<file path="src/rtl/mem_arbiter.sv">
// Two-port arbiter sharing a synchronous 256x16 RAM plus LED/switch registers.
// Round-robin grant in IDLE, then a fixed ISSUE -> (RD_WAIT) -> ACK sequence.
module mem_arbiter #(
  parameter int              AW       = 9,
  parameter int              DW       = 16,
  parameter int              RAM_AW   = 8,
  parameter logic [AW-1:0]   LED_ADDR = 9'h100,
  parameter logic [AW-1:0]   SW_ADDR  = 9'h140
) (
  input  logic              clk,
  input  logic              reset_n,
  input  logic              a_req,
  input  logic              a_we,
  input  logic [AW-1:0]     a_addr,
  input  logic [DW-1:0]     a_wdata,
  output logic              a_ack,
  output logic [DW-1:0]     a_rdata,
  input  logic              b_req,
  input  logic              b_we,
  input  logic [AW-1:0]     b_addr,
  input  logic [DW-1:0]     b_wdata,
  output logic              b_ack,
  output logic [DW-1:0]     b_rdata,
  output logic [RAM_AW-1:0] ram_addr,
  output logic              ram_we,
  output logic [DW-1:0]     ram_wdata,
  input  logic [DW-1:0]     ram_rdata,
  input  logic [7:0]        sw_in,
  output logic [7:0]        ledr_out,
  output logic              busy,
  output logic              owner
);
  localparam int RAM_WORDS = 1 << RAM_AW;

  typedef enum logic [1:0] {IDLE, ISSUE, RD_WAIT, ACK} state_t;
  typedef struct packed {
    logic          we;
    logic [AW-1:0] addr;
    logic [DW-1:0] wdata;
  } req_t;

  state_t        state;
  req_t          a_r, b_r, sel;
  logic          grant_b, sel_in_ram, cur_in_ram, cur_we;
  logic [AW-1:0] cur_addr;
  logic [DW-1:0] rd_val;

  assign a_r = '{we: a_we, addr: a_addr, wdata: a_wdata};
  assign b_r = '{we: b_we, addr: b_addr, wdata: b_wdata};

  // On a tie the port that did not hold the last grant wins.
  assign grant_b    = b_req && (!a_req || !owner);
  assign sel        = grant_b ? b_r : a_r;
  assign sel_in_ram = int'(sel.addr) < RAM_WORDS;
  assign cur_in_ram = int'(cur_addr) < RAM_WORDS;

  always_comb begin
    rd_val = '0;
    if (cur_in_ram)              rd_val = ram_rdata;
    else if (cur_addr == SW_ADDR) rd_val = DW'(sw_in);
  end

  always_ff @(posedge clk or negedge reset_n) begin
    if (!reset_n) begin
      state     <= IDLE;
      cur_we    <= 1'b0;
      cur_addr  <= '0;
      a_ack     <= 1'b0;
      b_ack     <= 1'b0;
      a_rdata   <= '0;
      b_rdata   <= '0;
      ram_addr  <= '0;
      ram_we    <= 1'b0;
      ram_wdata <= '0;
      ledr_out  <= '0;
      busy      <= 1'b0;
      owner     <= 1'b1;
    end else begin
      a_ack  <= 1'b0;
      b_ack  <= 1'b0;
      ram_we <= 1'b0;
      case (state)
        IDLE: if (a_req || b_req) begin
          // RAM controls are registered here so they are stable throughout ISSUE.
          owner     <= grant_b;
          cur_we    <= sel.we;
          cur_addr  <= sel.addr;
          ram_addr  <= sel.addr[RAM_AW-1:0];
          ram_wdata <= sel.wdata;
          ram_we    <= sel.we && sel_in_ram;
          busy      <= 1'b1;
          state     <= ISSUE;
        end
        ISSUE: begin
          if (cur_we) begin
            if (cur_addr == LED_ADDR) ledr_out <= ram_wdata[7:0];
            a_ack <= !owner;
            b_ack <= owner;
            state <= ACK;
          end else begin
            state <= RD_WAIT;
          end
        end
        RD_WAIT: begin
          if (owner) b_rdata <= rd_val;
          else       a_rdata <= rd_val;
          a_ack <= !owner;
          b_ack <= owner;
          state <= ACK;
        end
        ACK: begin
          busy  <= 1'b0;
          state <= IDLE;
        end
        default: state <= IDLE;
      endcase
    end
  end
endmodule

</file>
<file path="config.mk">
export PLATFORM = asap7
export DESIGN_NAME = mem_arbiter
export DESIGN_NICKNAME = d
export VERILOG_FILES = /design/src/rtl/mem_arbiter.sv
export SDC_FILE = /design/constraint.sdc
export NUM_CORES = 1
export LEC_CHECK = 0
export BUFFER_PORTS_ARGS = -buffer_cell BUFx4_ASAP7_75t_R
export CORE_MARGIN = 2.5
export CORE_UTILIZATION = 49
export CORNER = BC
export CTS_CLUSTER_SIZE = 24
export DETAILED_ROUTE_END_ITERATION = 8
export MAX_ROUTING_LAYER = M5
export PLACE_DENSITY = 0.78
export SKIP_CTS_REPAIR_TIMING = 1
export SYNTH_ARGS = -nofsm -noshare
export SYNTH_HDL_FRONTEND = slang
export SYNTH_SLANG_ARGS = --single-unit
</file>
<file path="constraint.sdc">
# times in ps, capacitances in fF
create_clock -name clk -period 254 [get_ports clk]
set_clock_uncertainty 10 [all_clocks]
set_input_delay 25.4 -clock clk [delete_from_list [all_inputs] [get_ports clk]]
set_output_delay 25.4 -clock clk [all_outputs]
set_load 5 [all_outputs]
</file>
==> results of run 1 <==
## per-layer routing
| metal | vias up | part of all wire | track usage | wire length (µm) |
|---|---|---|---|---|
| M2 | 2494 | 0.30 | 0.1394 | 479 |
| M7 | - | 0 | - | 0 |
| M1 | 1795 | - | - | - |
| M3 | 373 | 0.48 | 0.1380 | 758 |
| M4 | 108 | 0.14 | 0.04107 | 216 |
| M5 | 0 | 0.087 | 0.04358 | 138 |
| M6 | 0 | 0 | - | 0 |
## layout by cell type, fill, tap and decap left out, drive strengths merged, types with 2 or more instances in the layout
cell type / synthesis / routed
AO221: 16 / 16
TIEHI: 1 / 73
OAI21: 2 / 2
AND3: 20 / 20
INV: 78 / 83
OA21: 51 / 51
AND4: 3 / 3
OR3: 4 / 4
BUF: 34 / 233
DFFASRHQN: 73 / 73
AOI21: 2 / 2
AO21: 53 / 53
AND2: 2 / 2
OA211: 26 / 26
NAND2: 30 / 30
## report_power, final
part | switching (mW) | leakage (nW) | internal (mW)
combinational | 0.766 | 31.6 | 0.695
sequential | 0.118 | 8.38 | 0.667
clock | 0.164 | 1.10 | 0.105
total | 1.05 | 41.1 | 1.47
## stage by stage
stage          power [mW]  instances  setup WS, ps
2_1_floorplan       1.830        470         67.66
3_3_place_gp        2.211        667         63.33
3_5_place_dp        2.223        667         61.20
4_1_cts             2.484        683         54.26
5_1_grt             2.605        750         32.26
6_report            2.516        750         38.33
## logic make-up (layout without fill, tap and decap cells)
logic type             after synthesis  after routing
AO/OA/AOI/OAI                      150            150
XOR/XNOR                             1              1
buffers and inverters              112            316
flip-flops                          73             73
other                                1             73
AND/OR/NAND/NOR                     61             61
## tightest hold or removal path, cell delays in order
cell	delay (ps)
BUFx2	10
BUFx4	19
NAND2x1	6
AO21x1	14
## state kept, by name, indices dropped and copies added (netlist names)
register   count
b_rdata       16
cur_addr       2
b_ack          1
owner          1
ram_addr       7
a_rdata       16
ram_wdata     16
ram_we         1
ledr_out       8
busy           1
state          2
cur_we         1
a_ack          1
## worst min path at each step
stage,to,depth (start not counted),startpoint
2_1_floorplan,owner$_DFFE_PN1P_,0,reset_n
3_3_place_gp,b_rdata[14]$_DFFE_PN0P_,1,reset_n
3_5_place_dp,a_rdata[13]$_DFFE_PN0P_,1,reset_n
4_1_cts,a_rdata[13]$_DFFE_PN0P_,1,reset_n
5_1_grt,a_rdata[15]$_DFFE_PN0P_,4,ram_rdata[15]
6_report,owner$_DFFE_PN1P_,4,a_req
## cell type report
class	count	area [µm²]
fillers	566	28.26
flip-flops and latches	73	27.67
multi-input cells	212	21.61
repair buffers	222	20.66
inverters	78	3.485
tie cells	73	3.193
well taps	76	2.216
clock buffers	11	1.064
clock inverters	5	0.4374
==> flow_summary.toml, run 1 <==
[outcome]
status = "finished, final reports clean"

[timing]
timing.hold.ws_ps = 3.386
finalSetupViolCount = 0
worst_slew_pin_slew_ps = 152.1
max_slew_margin = 0.5248
slew_violations = 0
period_needed_ps = 215.7
rsz0062_at_grt = "no"
tns_ps = 0
fin_crit_sh = 0.8491
finalHoldViolCount = 0
fmax_mhz = 4637

[floorplan]
dieArea_um2 = 244.8
pin_count = 149
row_count = 38
start_util = 0.5114
die_x_um = 15.65
die_y_um = 15.65
core_um2 = 108.6

[logic_synthesis]
synthArstFlopShare = 1.000
yosys_warnings = 1
yosys.area.top_type_share = 0.4983
ys_top_cells_by_area = "DFFASRHQNx1 50%, OA21x2 9.4%, AO21x1 8.3%, INVx1 5.7%, OA211x2 5.5%"
synthAdderAreaFrac = 0
synth_compound_area_frac = 0.2822
seq_area_frac_synth = 0.4983
synth_area_um2 = 55.54
yosys.area_share.simple = 0.1040
synthTopCellsByCount = "73 x DFFASRHQNx1, 73 x INVx1, 53 x AO21x1, 51 x OA21x2, 29 x NAND2x1"
synthCells = 398
yosysUniqueCellTypes = 24
synth_xor_area_frac = 0.002888
ys_seq_elements = 73
syn_avg_cell_area_um2 = 0.1395
yosysTopAreaCell = "DFFASRHQNx1"
synth_ff_type = "DFFASRHQNx1"
synth_comb_area_leader = "compound AO/OA/AOI/OAI gates"

[worst_setup_path]
cpLargestDelayFamily = "flip-flops"
crit_arrival_ps = 240
cpMaxStageDelayCell = "DFFASRHQNx1"
endpoint = "a_rdata[3]$_DFFE_PN0P_"
cp-start-kind = "flop"
criticalPathCategory = "reg2reg"
rr_startpoint = "state[0]$_DFFE_PN0P_"
rr_worst_depth = 5
crit_chain = "INVx2 > OR3x1 > AO221x1 > BUFx2 > OA21x2"
path_buf_inv = 2
timing.critical_path.slowest_cell_delay_ps = 68
startpoint = "state[0]$_DFFE_PN0P_"
worst_setup_path_end_kind = "flop"
reg2reg_to = "a_rdata[3]$_DFFE_PN0P_"
r2r_slack_ps = 38
worst-path-stages = 5
crit_required_ps = 278
critPathMaxFanout = 16

[clocking]
clock-sinks = 73
h-tree-depth = 3
cts_buffers = 9
cts_root_buf = "BUFx2"
clock_latency_ps = 47
clk_pin_slew_ps = 29
clk_path_buf_depth = 2
cts_tree = "built"

[route]
drc_errors = 0
vias = 4770
avgViaCountPerCell = 6.360
drtIter0Drc = 133
totalWireLength_mm = 1.593
ant_nets = 0
wl_per_cell_um = 2.124
dr.pass1.iters = 4

[finish]
fin_nets = 749
syn_to_final_growth_pct = 44.66
final_util = 0.7398
insertedDiodeCount = 0
drive_gt1_frac = 0.4822
postLayoutCellArea_um2 = 80.34

[job]
drv_cap = 0

[global_route]
grt_usage = 0.09538
grt_max_degree = 47
grt_pass1_vias = 4101
overflow = 0
grt_pass1_wl_mm = 2.267

[power]
power.density_nw_per_um2 = 31320
power_leakage_nw = 41.13
peakVddDrop_mv = 14.76

[place]
gp_congestion = 0.6021
port_buffers = 148
hpwlAfterDp_mm = 1.191
place_area_um2 = 73.95

[min_path]
holdCritPathClass = "in2reg"
Note: power is estimated with default switching activity, not from simulation.
==> run 2, diff against run 1 <==
--- a/config.mk
+++ b/config.mk
@@ -5,6 +5,7 @@
 export SDC_FILE = /design/constraint.sdc
 export NUM_CORES = 1
 export LEC_CHECK = 0
+export ABC_AREA = 1
 export BUFFER_PORTS_ARGS = -buffer_cell BUFx4_ASAP7_75t_R
 export CORE_MARGIN = 2.5
 export CORE_UTILIZATION = 49
==> constraint.sdc (replaced) <==
# times in ps, capacitances in fF
create_clock -name clk -period 216 [get_ports clk]
set_clock_uncertainty 10 [all_clocks]
set_input_delay 21.6 -clock clk [delete_from_list [all_inputs] [get_ports clk]]
set_output_delay 21.6 -clock clk [all_outputs]
set_load 5 [all_outputs]
==> flow_summary.toml, run 2 <==
[timing]
slew_violations = 0
worst_slew_pin_slew_ps = 95.39
finalSetupViolCount = 0
fin_crit_sh = 0.9883
period_needed_ps = 213.5
fmax_mhz = 4685
timing.hold.ws_ps = 2.506
finalHoldViolCount = 0
max_slew_margin = 0.7019

[logic_synthesis]
ys_seq_elements = 73
yosys.area.top_type_share = 0.4934
yosys_warnings = 1
seq_area_frac_synth = 0.4934
synth_most_common_cell = "INVx1"
synthCells = 386
synth_ff_type = "DFFASRHQNx1"
synthTopCellsByCount = "74 x INVx1, 73 x DFFASRHQNx1, 43 x NOR2x1, 41 x OAI21x1, 27 x AOI21x1"
yosysTopAreaCell = "DFFASRHQNx1"
synthArstFlopShare = 1.000
ys_top_cells_by_area = "DFFASRHQNx1 49%, OAI21x1 8.5%, NOR2x1 6.7%, OAI22x1 6.2%, INVx1 5.8%"
yosysUniqueCellTypes = 24
synth_area_um2 = 56.09
syn_avg_cell_area_um2 = 0.1453

[place]
gp_congestion = 0.5614
placed_cells = 667
hpwlAfterDp_mm = 1.191
port_buffers = 148

[finish]
final_common_cell = "BUFx4"
syn_to_final_growth_pct = 55.11
final_cell_mix = "157 x BUFx4, 136 x BUFx2, 74 x INVx1"
fin_nets = 818
fillCellCount = 469
reg.largest.list = "a_rdata (16), b_rdata (16), ram_wdata (16)"
final_cells = 819
insertedDiodeCount = 0
drive_gt1_frac = 0.4711

[global_route]
use_m2 = 0.1436
grt_usage = 0.09086
grt_pass1_wl_mm = 2.177
overflow = 0
grt.m3_usage = 0.1157
use_m4 = 0.06556
busiest_layer = "M2"
grt_pass1_vias = 3922
grt_max_degree = 57

[min_path]
holdCritPathClass = "in2reg"
hp-start = "ram_rdata[9]"

[worst_setup_path]
critPathMaxFanout = 18
crit_arrival_ps = 238
crit_required_ps = 240
timing.critical_path.slowest_cell_delay_ps = 59
rr_startpoint = "state[0]$_DFFE_PN0P_"
startpoint = "state[0]$_DFFE_PN0P_"
crit_chain = "NAND2x1 > AOI21x1 > BUFx6f > BUFx3 > OAI21x1 > OAI22x1 > BUFx2"
cp-start-kind = "flop"
cpMaxStageDelayCell = "DFFASRHQNx1"
worst_setup_path_end_kind = "flop"
criticalPathCategory = "reg2reg"
path_buf_inv = 3
cpLargestDelayFamily = "buffers and inverters"

[power]
combPwrFrac = 0.600
power.density_nw_per_um2 = 38580
peakVddDrop_mv = 17.77
swShare = 0.4404
seqPwrFrac = 0.289
switchingPower_mw = 1.478
intPower_mw = 1.878
p_clk_frac = 0.111
power_leakage_nw = 43.85

[clocking]
clock-sinks = 73
clk_pin_slew_ps = 20
cts_tree = "built"
h-tree-depth = 3
cts_buffers = 9
cts_root_buf = "BUFx4"
clock_latency_ps = 47
clk_path_buf_depth = 2

[floorplan]
start_util = 0.5139
dieArea_um2 = 246.4
core_um2 = 109.1
die_y_um = 15.70
pin_count = 149
row_count = 38
die_x_um = 15.70

[route]
vias = 4847
drc_errors = 0
wl_m3_um = 757
wl_m4_um = 295
avgViaCountPerCell = 5.918
routedLengthm2_um = 549
drtIter0Drc = 82
totalWireLength_mm = 1.671
wl_per_cell_um = 2.040
ant_nets = 0
dr.pass1.iters = 4

[job]
drv_cap = 0

[outcome]
status = "finished, final reports clean"
## run 2: changes by cell type in the layout (fill, tap and decap cells not counted), sizes merged, moves of 33 or more
cell	before	now
AO21	53	20
OAI21	2	41
NOR2	0	47
OA21	51	0
BUF	233	309
## run 2: through the flow
step	power (mW)	setup slack [ps]	instance area, µm²	utilization	TNS [ps]
3_3_place_gp	2.788	33.17	75.28	0.6897	0
5_1_grt	3.468	-0.6793	87.00	0.7971	-0.6793
2_1_floorplan	2.295	44.41	59.24	-	0
4_1_cts	3.173	25.03	77.08	0.7063	0
6_report	3.357	2.533	87.00	0.7971	0
3_5_place_dp	2.810	29.66	75.28	0.6897	0
## run 2: worst paths after layout
check                           slack (ps)  cells after the start                         to
worst max-delay path                     3                      7  ram_wdata[14]$_DFFE_PN0P_
worst min-delay path                     3                      4     b_rdata[9]$_DFFE_PN0P_
worst max register to register           3                      7  ram_wdata[14]$_DFFE_PN0P_
worst min register to register          32                      1    ledr_out[6]$_DFFE_PN0P_
max in group asynchronous              124                      5    a_rdata[12]$_DFFE_PN0P_
min in group asynchronous               12                      4    ledr_out[0]$_DFFE_PN0P_
## run 2: worst min-delay path, stage by stage
cell and delay (ps):
BUFx2 11, BUFx4 18, AND3x1 12, AO21x1 12
## run 2: area by class of cell
type                            count  area, µm²  share of cell area
Clock inverter                      5     0.4228            0.004860
Tap cell                           76      2.216             0.02547
Clock buffer                       11      1.385             0.01592
Inverter                           79      3.558             0.04089
Timing Repair Buffer              298      26.59              0.3057
Multi-Input combinational cell    204      21.96              0.2524
Tie cell                           73      3.193             0.03670
Sequential cell                    73      27.67              0.3181
## run 2: layer usage
layer,part of all wire,up-vias
M6,0,0
M2,0.33,2559
M7,0,-
M4,0.18,65
M1,-,1841
M5,0.041,0
M3,0.45,382
## run 2: power groups by stage
stage	combinational, mW	sequential [mW]	clock, mW
floorplan	1.34	0.959	0
global placement	1.81	0.978	0
detailed placement	1.83	0.981	0
CTS	1.83	0.967	0.373
global route	2.10	0.981	0.390
finish	2.01	0.971	0.372
## run 2: logic make-up (layout without fill, tap and decap cells)
kind of cell    after synthesis  in the layout  share of synthesized area
compound gates              113            113                     0.2394
buf+inv                     108            393                     0.1144
simple gates                 90             90                     0.1492
flops                        73             73                     0.4934
other cells                   1             73                  0.0007798
xor+xnor                      1              1                   0.002859
==> run 3, diff against run 2 <==
--- a/config.mk
+++ b/config.mk
@@ -14,6 +14,7 @@
 export DETAILED_ROUTE_END_ITERATION = 8
 export MAX_ROUTING_LAYER = M5
 export PLACE_DENSITY = 0.78
+export REMOVE_ABC_BUFFERS = 1
 export SKIP_CTS_REPAIR_TIMING = 1
 export SYNTH_ARGS = -nofsm -noshare
 export SYNTH_HDL_FRONTEND = slang
==> flow_summary.toml, run 3 (same netlist as run 2, synthesis figures left out) <==
[place]
pre_cts_slack_ps = 25.64
hpwlAfterDp_mm = 1.193
placed_cells = 667
port_buffers = 148
gp_congestion = 0.5713

[global_route]
overflow = 0
grt_pass1_vias = 3988
grt_max_degree = 60
grt_pass1_wl_mm = 2.203
grt_usage = 0.09277

[timing]
finalSetupViolCount = 0
fmax_mhz = 4779
slew_violations = 0
finalHoldViolCount = 4
max_slew_margin = 0.7337
period_needed_ps = 209.3
timing.hold.ws_ps = -3.140
rsz0062_at_grt = "no"
fin_crit_sh = 0.9688
tns_ps = 0
fin_ws_ps = 6.731
worst_slew_pin_slew_ps = 85.23

[worst_setup_path]
worst_setup_path_end_kind = "flop"
rr_worst_depth = 6
critPathMaxFanout = 9
cpMaxStageDelayCell = "DFFASRHQNx1"
rr_startpoint = "state[0]$_DFFE_PN0P_"
reg2reg_to = "ram_addr[1]$_DFFE_PN0P_"
crit_required_ps = 239
r2r_slack_ps = 7
crit_arrival_ps = 232
criticalPathCategory = "reg2reg"
cp-start-kind = "flop"
crit_chain = "NAND2x1 > AOI21x1 > BUFx3 > OAI21x1 > OAI22x1 > BUFx2"
timing.critical_path.slowest_cell_delay_ps = 59

[clocking]
cts_tree = "built"
cts_buffers = 9
clk_pin_slew_ps = 19
clk_path_buf_depth = 2
clock_latency_ps = 47
h-tree-depth = 3
cts_root_buf = "BUFx4"
clock-sinks = 73

[finish]
syn_to_final_growth_pct = 55.06
final_common_cell = "BUFx4"
insertedDiodeCount = 0
fin_nets = 818
final_cell_mix = "157 x BUFx4, 137 x BUFx2, 74 x INVx1"
reg.largest.list = "a_rdata (16), b_rdata (16), ram_wdata (16)"
final_cells = 819
drive_gt1_frac = 0.4711

[floorplan]
start_util = 0.5139
dieArea_um2 = 246.4
die_y_um = 15.70
die_x_um = 15.70
core_um2 = 109.1
pin_count = 149
row_count = 38

[outcome]
status = "finished, violations left"
violations = "hold timing"

[power]
power_leakage_nw = 43.83
power.density_nw_per_um2 = 38580
peakVddDrop_mv = 17.33

[route]
drc_errors = 0
totalWireLength_mm = 1.653
wl_per_cell_um = 2.018
dr.pass1.iters = 4
drtIter0Drc = 95
avgViaCountPerCell = 5.977
vias = 4895
ant_nets = 0

[min_path]
holdCritPathClass = "in2async"

[job]
drv_cap = 0
[run 3: changes by cell type in the layout (fill, tap and decap cells not counted), sizes merged]
cell	change
BUF	+2
INV	-2
[run 3: routing by layer]
layer	wire, µm	global-route usage	part of all wire
M7	0	-	0
M6	0	-	0
M5	71	0.02801	0.043
M4	283	0.05745	0.17
M3	762	0.1235	0.46
M2	537	0.1452	0.32
[run 3: per-stage QoR]
step / instance area (µm²) / hold slack, ps / power (mW) / util
6_report: 86.97 / -3.140 / 3.355 / 0.7968
5_1_grt: 86.97 / -2.073 / 3.470 / 0.7968
3_3_place_gp: 75.22 / 29.18 / 2.792 / 0.6892
4_1_cts: 77.06 / -20.40 / 3.178 / 0.7060
3_5_place_dp: 75.22 / 29.10 / 2.811 / 0.6892
2_1_floorplan: 56.38 / -14.19 / 2.272 / -
[run 3: area by class of cell]
type	count	area [µm²]
Sequential cell	73	27.67
Multi-Input combinational cell	204	21.96
Tie cell	73	3.193
Clock buffer	13	1.575
Fill cell	491	22.18
Tap cell	76	2.216
Inverter	79	3.558
Timing Repair Buffer	298	26.54
Clock inverter	3	0.2624
[run 3: critical path: cells and delay by family, from the launching register on]
kind / cells / cell delay [ps]
compound gates: 3 / 59
buf+inv: 2 / 49
flops: 1 / 59
simple gates: 1 / 17
[run 3: worst max-delay path by stage]
stage	start	depth (start not counted)	slack, ps	endpoint
CTS	state[0]$_DFFE_PN0P_	5	22	ram_wdata[13]$_DFFE_PN0P_
floorplan	state[0]$_DFFE_PN0P_	5	-128	cur_addr[8]$_DFFE_PN0P_
detailed placement	state[0]$_DFFE_PN0P_	5	26	ram_wdata[13]$_DFFE_PN0P_
global placement	state[0]$_DFFE_PN0P_	5	31	ram_wdata[13]$_DFFE_PN0P_
global route	state[0]$_DFFE_PN0P_	6	0.2	ram_wdata[13]$_DFFE_PN0P_
finish	state[0]$_DFFE_PN0P_	6	7	ram_addr[1]$_DFFE_PN0P_
[run 3: report_power, final]
group	total (mW)	internal (mW)	leakage (nW)	switching, mW
sequential	0.971	0.811	8.25	0.160
combinational	2.01	0.891	34.1	1.12
clock	0.372	0.187	1.46	0.185
